**config.mk**
```make
export PLATFORM = asap7
export DESIGN_NAME = valid4_loader
export DESIGN_NICKNAME = d
export VERILOG_FILES = /design/src/rtl/valid4_loader.sv
export SDC_FILE = /design/constraint.sdc
export NUM_CORES = 1
export LEC_CHECK = 0
export ABC_AREA = 1
export BUFFER_PORTS_ARGS = -buffer_cell BUFx3_ASAP7_75t_R
export CORE_MARGIN = 2
export CORE_UTILIZATION = 58
export CORNER = WC
export CTS_BUF_LIST = BUFx8_ASAP7_75t_R
export CTS_CLUSTER_DIAMETER = 25
export DETAILED_ROUTE_END_ITERATION = 10
export PLACE_DENSITY = 0.83
export SETUP_SLACK_MARGIN = 5.0
export SYNTH_ARGS = -nofsm -noshare
export SYNTH_HDL_FRONTEND = slang
export SYNTH_SLANG_ARGS = --single-unit
```
**constraint.sdc**
```tcl
# times in ps, capacitances in fF
create_clock -name Clock -period 490 [get_ports Clock]
set_clock_uncertainty 10 [all_clocks]
set_input_delay 24.5 -clock Clock [delete_from_list [all_inputs] [get_ports Clock]]
set_output_delay 24.5 -clock Clock [all_outputs]
set_load 1 [all_outputs]
```
**src/rtl/valid4_loader.sv**
```systemverilog
// Collects up to four samples into a group and holds it for a downstream register,
// which loads the group on the next periodic Tick.
module valid4_loader #(
  parameter int unsigned NrOfBits   = 8,
  parameter int unsigned TickDivide = 4
) (
  input  logic                  Clock,
  input  logic                  Reset,
  input  logic [NrOfBits-1:0]   in_data,
  input  logic                  in_valid,
  output logic                  in_ready,
  input  logic                  flush,
  output logic                  Tick,
  output logic                  ClockEnable,
  output logic [4*NrOfBits-1:0] D_word,
  output logic [3:0]            D_valid
);

  typedef enum logic [0:0] {StFill, StHold} state_e;

  localparam logic [7:0] TickMax = 8'(TickDivide - 1);

  logic [7:0]            tick_cnt_q, tick_cnt_d;
  state_e                state_q, state_d;
  logic [2:0]            fill_q, fill_d;
  logic [4*NrOfBits-1:0] word_q, word_d;
  logic [3:0]            valid_q, valid_d;
  logic                  tick_raw;
  logic                  accept;

  assign tick_raw   = (tick_cnt_q == TickMax);
  assign tick_cnt_d = tick_raw ? 8'd0 : tick_cnt_q + 8'd1;

  // Handshake and tick outputs are all forced low while Reset is held.
  always_comb begin
    in_ready    = 1'b0;
    ClockEnable = 1'b0;
    Tick        = 1'b0;
    if (!Reset) begin
      in_ready    = (state_q == StFill);
      ClockEnable = (state_q == StHold);
      Tick        = tick_raw;
    end
  end

  assign accept  = in_valid & in_ready;
  assign D_word  = word_q;
  assign D_valid = valid_q;

  always_comb begin
    state_d = state_q;
    fill_d  = fill_q;
    word_d  = word_q;
    valid_d = valid_q;
    unique case (state_q)
      StFill: begin
        if (accept) begin
          for (int k = 0; k < 4; k++) begin
            if (fill_q == 3'(k)) begin
              word_d[k*NrOfBits +: NrOfBits] = in_data;
              valid_d[k]                     = 1'b1;
            end
          end
          fill_d = fill_q + 3'd1;
        end
        // A flush coinciding with an accept still stores the sample first.
        if ((accept && fill_q == 3'd3) || (flush && (accept || fill_q != 3'd0))) begin
          state_d = StHold;
        end
      end
      StHold: begin
        if (Tick) begin
          word_d  = '0;
          valid_d = '0;
          fill_d  = '0;
          state_d = StFill;
        end
      end
      default: state_d = StFill;
    endcase
  end

  always_ff @(posedge Clock) begin
    if (Reset) begin
      tick_cnt_q <= '0;
      state_q    <= StFill;
      fill_q     <= '0;
      word_q     <= '0;
      valid_q    <= '0;
    end else begin
      tick_cnt_q <= tick_cnt_d;
      state_q    <= state_d;
      fill_q     <= fill_d;
      word_q     <= word_d;
      valid_q    <= valid_d;
    end
  end

endmodule

```
==> results of run 1 <==
## report_power, final
| group | switching, uW | internal (uW) | leakage, uW |
|---|---|---|---|
| sequential | 2.10 | 95.7 | 0.123 |
| clock | 28.5 | 33.2 | 0.0205 |
| combinational | 21.0 | 12.1 | 0.453 |
## metal layers
metal  routed length, um  global-route usage  up-vias
M1                     -                   -     1022
M2                   270               0.125     1336
M3                   348               0.126      103
M4                    56              0.0243       32
M5                    28              0.0186        0
M6                     0                   0        0
M7                     0                   0        -
## worst max-delay path: stages (launching register included)
cell and delay (ps):
DFFHQNx1 117, BUFx2 63, OA21x2 62, AOI21x1 85, NAND2x1 33, AOI21x1 23
## worst max path at each step
stage	slack (ps)	endpoint	from	cells past startpoint
2_1_floorplan	116	D_word[16]	fill_q[1]	7
3_3_place_gp	85	D_word[2]	state_q	5
3_5_place_dp	76	D_word[4]	state_q	5
4_1_cts	71	D_word[6]	state_q	5
5_1_grt	54	D_word[6]	fill_q[0]	5
6_report	71	D_word[6]	state_q	5
## sequential cells by signal, indices dropped and copies added, names as in the netlist
| name | cells |
|---|---|
| D_word | 32 |
| tick_cnt_q | 8 |
| D_valid | 4 |
| fill_q | 3 |
| state_q | 1 |
## placed cells by master (no fill, tap or decap)
cell / instances
NAND2x1: 41
XOR2x2: 2
AND2x2: 11
OR2x2: 1
OR3x1: 3
NAND3x1: 1
BUFx3: 52
OA21x2: 4
AND3x4: 1
INVx1: 48
NOR2x2: 9
AOI211x1: 1
OAI21x1: 35
NAND2x2: 4
DFFHQNx1: 48
AO21x1: 7
NOR2x1: 10
NAND3x2: 1
INVx4: 2
AND4x1: 1
INVx2: 4
BUFx2: 7
INVx3: 2
AOI21x1: 43
BUFx8: 6
AND3x1: 4
## logic make-up (layout without fill, tap and decap cells)
logic type | count (synthesis) | after routing | synth area share
AO/OA/AOI/OAI | 90 | 90 | 0.276
AND/OR/NAND/NOR | 87 | 87 | 0.235
XOR/XNOR | 2 | 2 | 0.00859
buffers and inverters | 66 | 121 | 0.105
flip-flops | 48 | 48 | 0.375
## per-stage QoR
step           power, uW  cell area [um^2]  utilization  hold slack [ps]
6_report             193              43.8        0.705             6.84
5_1_grt              198              43.8        0.705             11.1
4_1_cts              194              43.8        0.705             7.34
3_5_place_dp         135              42.5        0.684             45.7
3_3_place_gp         134              42.5        0.684             45.7
2_1_floorplan        128              37.3            -             18.4
## cell type report
type | count | share of cell area
well taps | 58 | 0.0386
clock inverters | 2 | 0.00200
clock buffers | 6 | 0.0239
flip-flops and latches | 48 | 0.319
multi-input cells | 179 | 0.442
repair buffers | 59 | 0.115
inverters | 54 | 0.0585
==> flow_metrics.py, run 1 <==
metrics = {
    "run_status": {
        "status": "completed",
    },
    "finish": {
        "multiInputGateArea_um2": 19.4,
        "nets": 359,
        "fillers": 364,
        "drive_gt1_frac": 0.305,
        "antennaDiodeCount": 0,
        "finalNonFillerCells": 406,
        "area_delta_synth_final_pct": 17.5,
        "regArea_um2": 14.0,
    },
    "setup_path": {
        "end_kind": "flop",
        "arrival_ps": 452,
        "cp-start-kind": "flop",
        "required_ps": 523,
        "rr_worst_depth": 5,
        "r2r-end": "D_word[6]",
        "crit_path_max_fanout": 10,
        "crit_type": "reg2reg",
        "r2r_start": "state_q",
        "r2r_slack_ps": 71,
    },
    "yosys": {
        "synth.most_common_cell": "DFFHQNx1",
        "synth_top_area_frac": 0.375,
        "avgSynthCellArea_um2": 0.127,
        "synthFlopType": "DFFHQNx1",
        "synth.largest_area_cell": "DFFHQNx1",
        "ys_warn_count": 1,
        "synthesis.nets": 305,
        "ys_seq_area_frac": 0.375,
        "async_reset_ff_frac": 0,
        "syn_inst": 293,
        "synth_area_leaders": "DFFHQNx1, AOI21x1, OAI21x1",
        "ys_top_cells_by_count": "DFFHQNx1, INVx1, AOI21x1",
        "yosysUniqueCellTypes": 28,
        "ys_ff_latch": 48,
        "syn_area_um2": 37.3,
    },
    "die": {
        "pin_count": 51,
        "core-area_um2": 62.2,
        "std_cell_rows": 29,
        "die_area_um2": 145,
        "fp.dieH_um": 12.0,
        "start_util": 0.601,
        "die_w_um": 12.0,
    },
    "global_route": {
        "grt_pass1_vias": 2454,
        "grt_max_degree": 33,
        "track_usage": 0.0608,
        "grt_pass1_wl_um": 1180,
        "gr-total-overflow": 0,
    },
    "placed_design": {
        "pre_cts_slack_ps": 76.2,
        "port_buffers": 50,
        "gp_congestion": 0.545,
        "hpwl_um": 556,
        "place_inst": 395,
    },
    "hold_path": {
        "worstHoldPathType": "in2reg",
        "holdPathEnd": "fill_q[0]",
        "min_from": "Reset",
        "min_delay_path_depth": 3,
    },
    "timing": {
        "setup_ws_ps": 70.8,
        "worst_pin_slew_ps": 207,
        "timing.slew.headroom": 0.352,
        "setup_violations": 0,
        "slew_violations": 0,
        "grt_setup_unrepaired": "false",
        "hold_viol_final": 0,
        "timing.final.crit_share": 0.855,
        "fmax_mhz": 2390,
        "finalSetupTns_ps": 0,
        "post-route-min-period_ps": 419,
    },
    "detailed_routing": {
        "drt_iter0_markers": 65,
        "vias": 2493,
        "ant_nets": 0,
        "routed_wl_um": 704,
        "route.detailed.drc": 0,
        "wire_per_inst_um": 1.73,
        "dr.pass1.iters": 3,
        "routed_via_density": 6.14,
    },
    "clock_tree": {
        "cts_max_path_buffers": 2,
        "clk_pin_slew_ps": 25,
        "htreeDepth": 2,
        "clk_latency_ps": 69,
        "numCtsBuffers": 5,
        "cts_resized": 0,
        "hold_buffers": 3,
        "postCtsSetupBuffers": 0,
        "cts_tree": "built",
        "root_buffer": "BUFx8",
        "clkSinkCount": 48,
    },
    "power": {
        "leakagePower_uw": 0.597,
        "powerDensity_mw_per_mm2": 4410,
        "ir_worst_vdd_mv": 1.75,
    },
    "job": {
        "drv_cap": 0,
    },
}
No activity file was read; power rests on OpenSTA's default activity.
==> run 2, diff against run 1 <==
--- a/config.mk
+++ b/config.mk
@@ -17,2 +17,3 @@
 export SETUP_SLACK_MARGIN = 5.0
+export SLEW_MARGIN = 20
 export SYNTH_ARGS = -nofsm -noshare
==> constraint.sdc (replaced) <==
# times in ps, capacitances in fF
create_clock -name Clock -period 490 [get_ports Clock]
set_clock_uncertainty 10 [all_clocks]
set_input_delay 49 -clock Clock [delete_from_list [all_inputs] [get_ports Clock]]
set_output_delay 49 -clock Clock [all_outputs]
set_load 1 [all_outputs]
==> flow_metrics.py, run 2 (synthesis gave the netlist of run 1 again) <==
metrics = {
    "die": {
        "die_area_um2": 145,
        "die_w_um": 12.0,
        "fp.dieH_um": 12.0,
        "pin_count": 51,
        "std_cell_rows": 29,
        "start_util": 0.601,
        "core-area_um2": 62.2,
    },
    "power": {
        "leakagePower_uw": 0.593,
        "p_sw_uw": 52.1,
        "seq_power_share": 0.518,
        "comb_power_share": 0.176,
        "powerDensity_mw_per_mm2": 4330,
        "pwr-share-clk": 0.306,
        "intPower_uw": 136,
        "ir_worst_vdd_mv": 1.64,
        "switching_share": 0.276,
    },
    "clock_tree": {
        "clkSinkCount": 48,
        "htreeDepth": 2,
        "cts_resized": 0,
        "clk_latency_ps": 69,
        "numCtsBuffers": 5,
        "postCtsSetupBuffers": 0,
        "clk_pin_slew_ps": 25,
        "root_buffer": "BUFx8",
        "cts_tree": "built",
        "hold_buffers": 1,
        "cts_max_path_buffers": 2,
    },
    "global_route": {
        "grt_util_m3": 0.114,
        "grt_pass1_wl_um": 1130,
        "m2_usage": 0.126,
        "grt-busiest-layer": "M2",
        "gr-usage-m4": 0.0262,
        "grt_max_degree": 33,
        "track_usage": 0.0590,
        "gr-total-overflow": 0,
        "grt_pass1_vias": 2304,
    },
    "placed_design": {
        "hpwl_um": 549,
        "port_buffers": 50,
        "gp_congestion": 0.543,
        "dpl_cell_area_um2": 42.5,
    },
    "timing": {
        "slew_violations": 0,
        "hold_viol_final": 0,
        "worst_pin_slew_ps": 211,
        "finalSetupTns_ps": 0,
        "timing.slew.headroom": 0.342,
        "timing.final.crit_share": 0.852,
        "setup_violations": 0,
        "post-route-min-period_ps": 418,
        "fmax_mhz": 2390,
        "grt_setup_unrepaired": "false",
    },
    "hold_path": {
        "worstHoldPathType": "in2reg",
        "min_delay_path_depth": 2,
        "min_from": "Reset",
        "holdPathEnd": "fill_q[2]",
    },
    "detailed_routing": {
        "routed_via_density": 5.96,
        "route.detailed.drc": 0,
        "wl_m2_um": 266,
        "dr.pass1.iters": 2,
        "drt_iter0_markers": 46,
        "routed_wl_um": 678,
        "dr_wl_m3_um": 324,
        "wl_m4_um": 53,
        "ant_nets": 0,
        "vias": 2409,
        "wire_per_inst_um": 1.68,
    },
    "finish": {
        "drive_gt1_frac": 0.303,
        "largest_reg_flops": 32,
        "nets": 357,
        "area_delta_synth_final_pct": 16.8,
        "final_cell_mix": "BUFx3, DFFHQNx1, INVx1",
        "design_area_um2": 43.6,
        "mostFrequentLayoutCell": "BUFx3",
        "antennaDiodeCount": 0,
    },
    "setup_path": {
        "crit_path_max_fanout": 10,
        "crit_start": "state_q",
        "r2r_start": "state_q",
        "required_ps": 524,
        "critical_path.cell_chain": "BUFx2 -> OA21x2 -> AOI21x1 -> NAND2x1 -> AOI21x1",
        "crit_top_cell": "AOI21x1",
        "r2r_slack_ps": 72,
        "arrival_ps": 451,
        "end_kind": "flop",
        "r2r-end": "D_word[4]",
        "crit_type": "reg2reg",
        "cp_slowest_cell": "DFFHQNx1",
        "worst_path_largest_cell_delay_ps": 117,
        "crit_buf_inv": 1,
        "cp-start-kind": "flop",
        "crit_family": "compound AO/OA/AOI/OAI gates",
        "rr_worst_depth": 5,
    },
    "run_status": {
        "status": "completed",
    },
    "job": {
        "drv_cap": 0,
    },
}
run 2: routing by layer:
metal | up-vias | part of all wire
M1 | 1018 | -
M2 | 1261 | 0.39
M3 | 94 | 0.48
M4 | 36 | 0.078
M5 | 0 | 0.049
M6 | 0 | 0
M7 | - | 0
run 2: power by group through the flow:
stage / Sequential (uW) / Combinational (uW) / Clock, uW
global route: 98.0 / 35.0 / 61.0
detailed placement: 101 / 33.3 / 0
global placement: 101 / 33.2 / 0
finish: 97.9 / 33.2 / 57.9
floorplan: 101 / 27.5 / 0
CTS: 97.9 / 33.5 / 58.4
run 2: area by class of cell:
class                      count  area, um^2
tap                           58        1.69
clock buffer                   5       0.875
sequential                    48        14.0
fill                         363        18.5
inverter                      54        2.57
timing repair buffer          57        4.91
multi-input combinational    179        19.4
clock inverter                 3       0.175
run 2: worst max path at each step:
stage	endpoint	slack (ps)	depth (start not counted)
4_1_cts	D_word[2]	74	5
6_report	D_word[4]	72	5
5_1_grt	D_word[4]	55	5
3_3_place_gp	D_word[4]	84	5
2_1_floorplan	D_word[16]	116	7
3_5_place_dp	D_word[2]	77	5
run 2: per-stage QoR:
stage / std cells / util / setup slack, ps / hold WS (ps) / power, uW
after floorplan: 293 / - / 116 / 42.9 / 128
after global placement: 395 / 0.684 / 83.5 / 68.6 / 134
after detailed placement: 395 / 0.684 / 77.0 / 70.0 / 134
after CTS: 404 / 0.702 / 73.9 / 6.77 / 190
after global routing: 404 / 0.702 / 55.0 / 7.99 / 194
final: 404 / 0.702 / 72.3 / 6.34 / 189
==> run 3, diff against run 2 <==
Settings changed: CTS_CLUSTER_SIZE set to 12, PLACE_DENSITY 0.83 to not set, PLACE_DENSITY_LB_ADDON set to 0.12.
==> flow_metrics.py, run 3 (synthesis gave the netlist of run 1 again) <==
metrics = {
    "clock_tree": {
        "root_buffer": "BUFx8",
        "cts_resized": 0,
        "cts_tree": "built",
        "clk_pin_slew_ps": 25,
        "postCtsSetupBuffers": 0,
        "clk_latency_ps": 68,
        "cts_max_path_buffers": 2,
        "htreeDepth": 2,
        "hold_buffers": 1,
        "clkSinkCount": 48,
        "numCtsBuffers": 5,
    },
    "setup_path": {
        "crit_family": "compound AO/OA/AOI/OAI gates",
        "crit_buf_inv": 1,
        "arrival_ps": 446,
        "r2r-end": "D_word[4]",
        "cp_slowest_cell": "DFFHQNx1",
        "required_ps": 523,
        "crit_top_cell": "AOI21x1",
        "rr_worst_depth": 5,
        "r2r_slack_ps": 77,
        "critical_path.cell_chain": "INVx1 -> OA21x2 -> AOI21x1 -> NAND2x1 -> AOI21x1",
        "r2r_start": "fill_q[0]",
        "cp-start-kind": "flop",
        "crit_path_max_fanout": 10,
        "end_kind": "flop",
        "worst_path_largest_cell_delay_ps": 108,
        "crit_type": "reg2reg",
    },
    "timing": {
        "fmax_mhz": 2420,
        "timing.final.crit_share": 0.842,
        "timing.slew.headroom": 0.398,
        "grt_setup_unrepaired": "false",
        "slew_violations": 0,
        "hold_viol_final": 0,
        "finalSetupTns_ps": 0,
        "post-route-min-period_ps": 413,
        "setup_violations": 0,
        "hold_slack_ps": 10.8,
        "worst_pin_slew_ps": 193,
    },
    "job": {
        "drv_cap": 0,
    },
    "hold_path": {
        "holdPathEnd": "D_word[24]",
        "worstHoldPathType": "in2reg",
        "min_from": "Reset",
        "min_delay_path_depth": 2,
    },
    "detailed_routing": {
        "wire_per_inst_um": 1.71,
        "route.detailed.drc": 0,
        "dr.pass1.iters": 2,
        "routed_wl_um": 688,
        "vias": 2451,
        "routed_via_density": 6.10,
        "ant_nets": 0,
        "drt_iter0_markers": 29,
    },
    "global_route": {
        "gr-total-overflow": 0,
        "grt_pass1_wl_um": 1150,
        "track_usage": 0.0592,
        "grt_pass1_vias": 2347,
        "grt_max_degree": 31,
    },
    "die": {
        "std_cell_rows": 29,
        "fp.dieH_um": 12.0,
        "core-area_um2": 62.2,
        "pin_count": 51,
        "die_w_um": 12.0,
        "start_util": 0.601,
        "die_area_um2": 145,
    },
    "finish": {
        "design_area_um2": 43.7,
        "drive_gt1_frac": 0.302,
        "final_cell_mix": "BUFx3, DFFHQNx1, INVx1",
        "nets": 356,
        "antennaDiodeCount": 0,
        "area_delta_synth_final_pct": 17.2,
        "largest_reg_flops": 32,
        "mostFrequentLayoutCell": "BUFx3",
    },
    "power": {
        "comb_power_share": 0.169,
        "pwr-share-clk": 0.335,
        "ir_worst_vdd_mv": 1.74,
        "leakagePower_uw": 0.597,
        "seq_power_share": 0.496,
        "powerDensity_mw_per_mm2": 4510,
        "intPower_uw": 146,
        "p_sw_uw": 51.3,
        "switching_share": 0.260,
    },
    "run_status": {
        "status": "completed",
    },
    "placed_design": {
        "port_buffers": 50,
        "gp_congestion": 0.541,
        "hpwl_um": 544,
        "dpl_cell_area_um2": 42.4,
    },
}
## run 3: metal layers
metal  track usage  vias to the layer above  routed length [um]
M7               0                        -                   0
M6               0                        0                   0
M5          0.0158                        0                  20
M4          0.0289                       29                  66
M3           0.120                      114                 337
M2           0.123                     1293                 265
M1               -                     1015                   -
## run 3: power groups by stage
stage	Combinational (uW)	Sequential [uW]	Clock, uW
final	33.3	98.0	66.2
after global routing	35.3	98.1	69.5
after CTS	33.8	98.0	66.6
after detailed placement	33.6	101	0
after global placement	33.5	101	0
after floorplan	27.5	101	0
## run 3: worst register-to-register path, stage delays in order (launching register included)
cell      delay [ps]
DFFHQNx1         108
INVx1             51
OA21x2            79
AOI21x1           86
NAND2x1           32
AOI21x1           22
## run 3: worst max-delay path by stage
stage	from	slack [ps]	end	cells after the start
floorplan	fill_q[1]	116	D_word[16]	7
global placement	fill_q[0]	90	D_word[2]	5
detailed placement	fill_q[0]	80	D_word[4]	5
CTS	fill_q[0]	76	D_word[4]	5
global route	fill_q[0]	63	D_word[5]	5
finish	fill_q[0]	77	D_word[4]	5
## run 3: metrics by stage
stage / total power [uW] / worst slack, ps / util / cells
2_1_floorplan: 128 / 116 / - / 293
3_3_place_gp: 135 / 90.4 / 0.683 / 394
3_5_place_dp: 135 / 80.0 / 0.683 / 394
4_1_cts: 198 / 76.4 / 0.704 / 402
5_1_grt: 203 / 63.0 / 0.704 / 402
6_report: 197 / 77.3 / 0.704 / 402
## run 3: layout make-up
cell class              instances  area (um^2)
flip-flops and latches         48         14.0
fillers                       363         18.4
multi-input cells             179         19.4
clock buffers                   7         1.22
inverters                      54         2.57
repair buffers                 56         4.87
well taps                      58         1.69
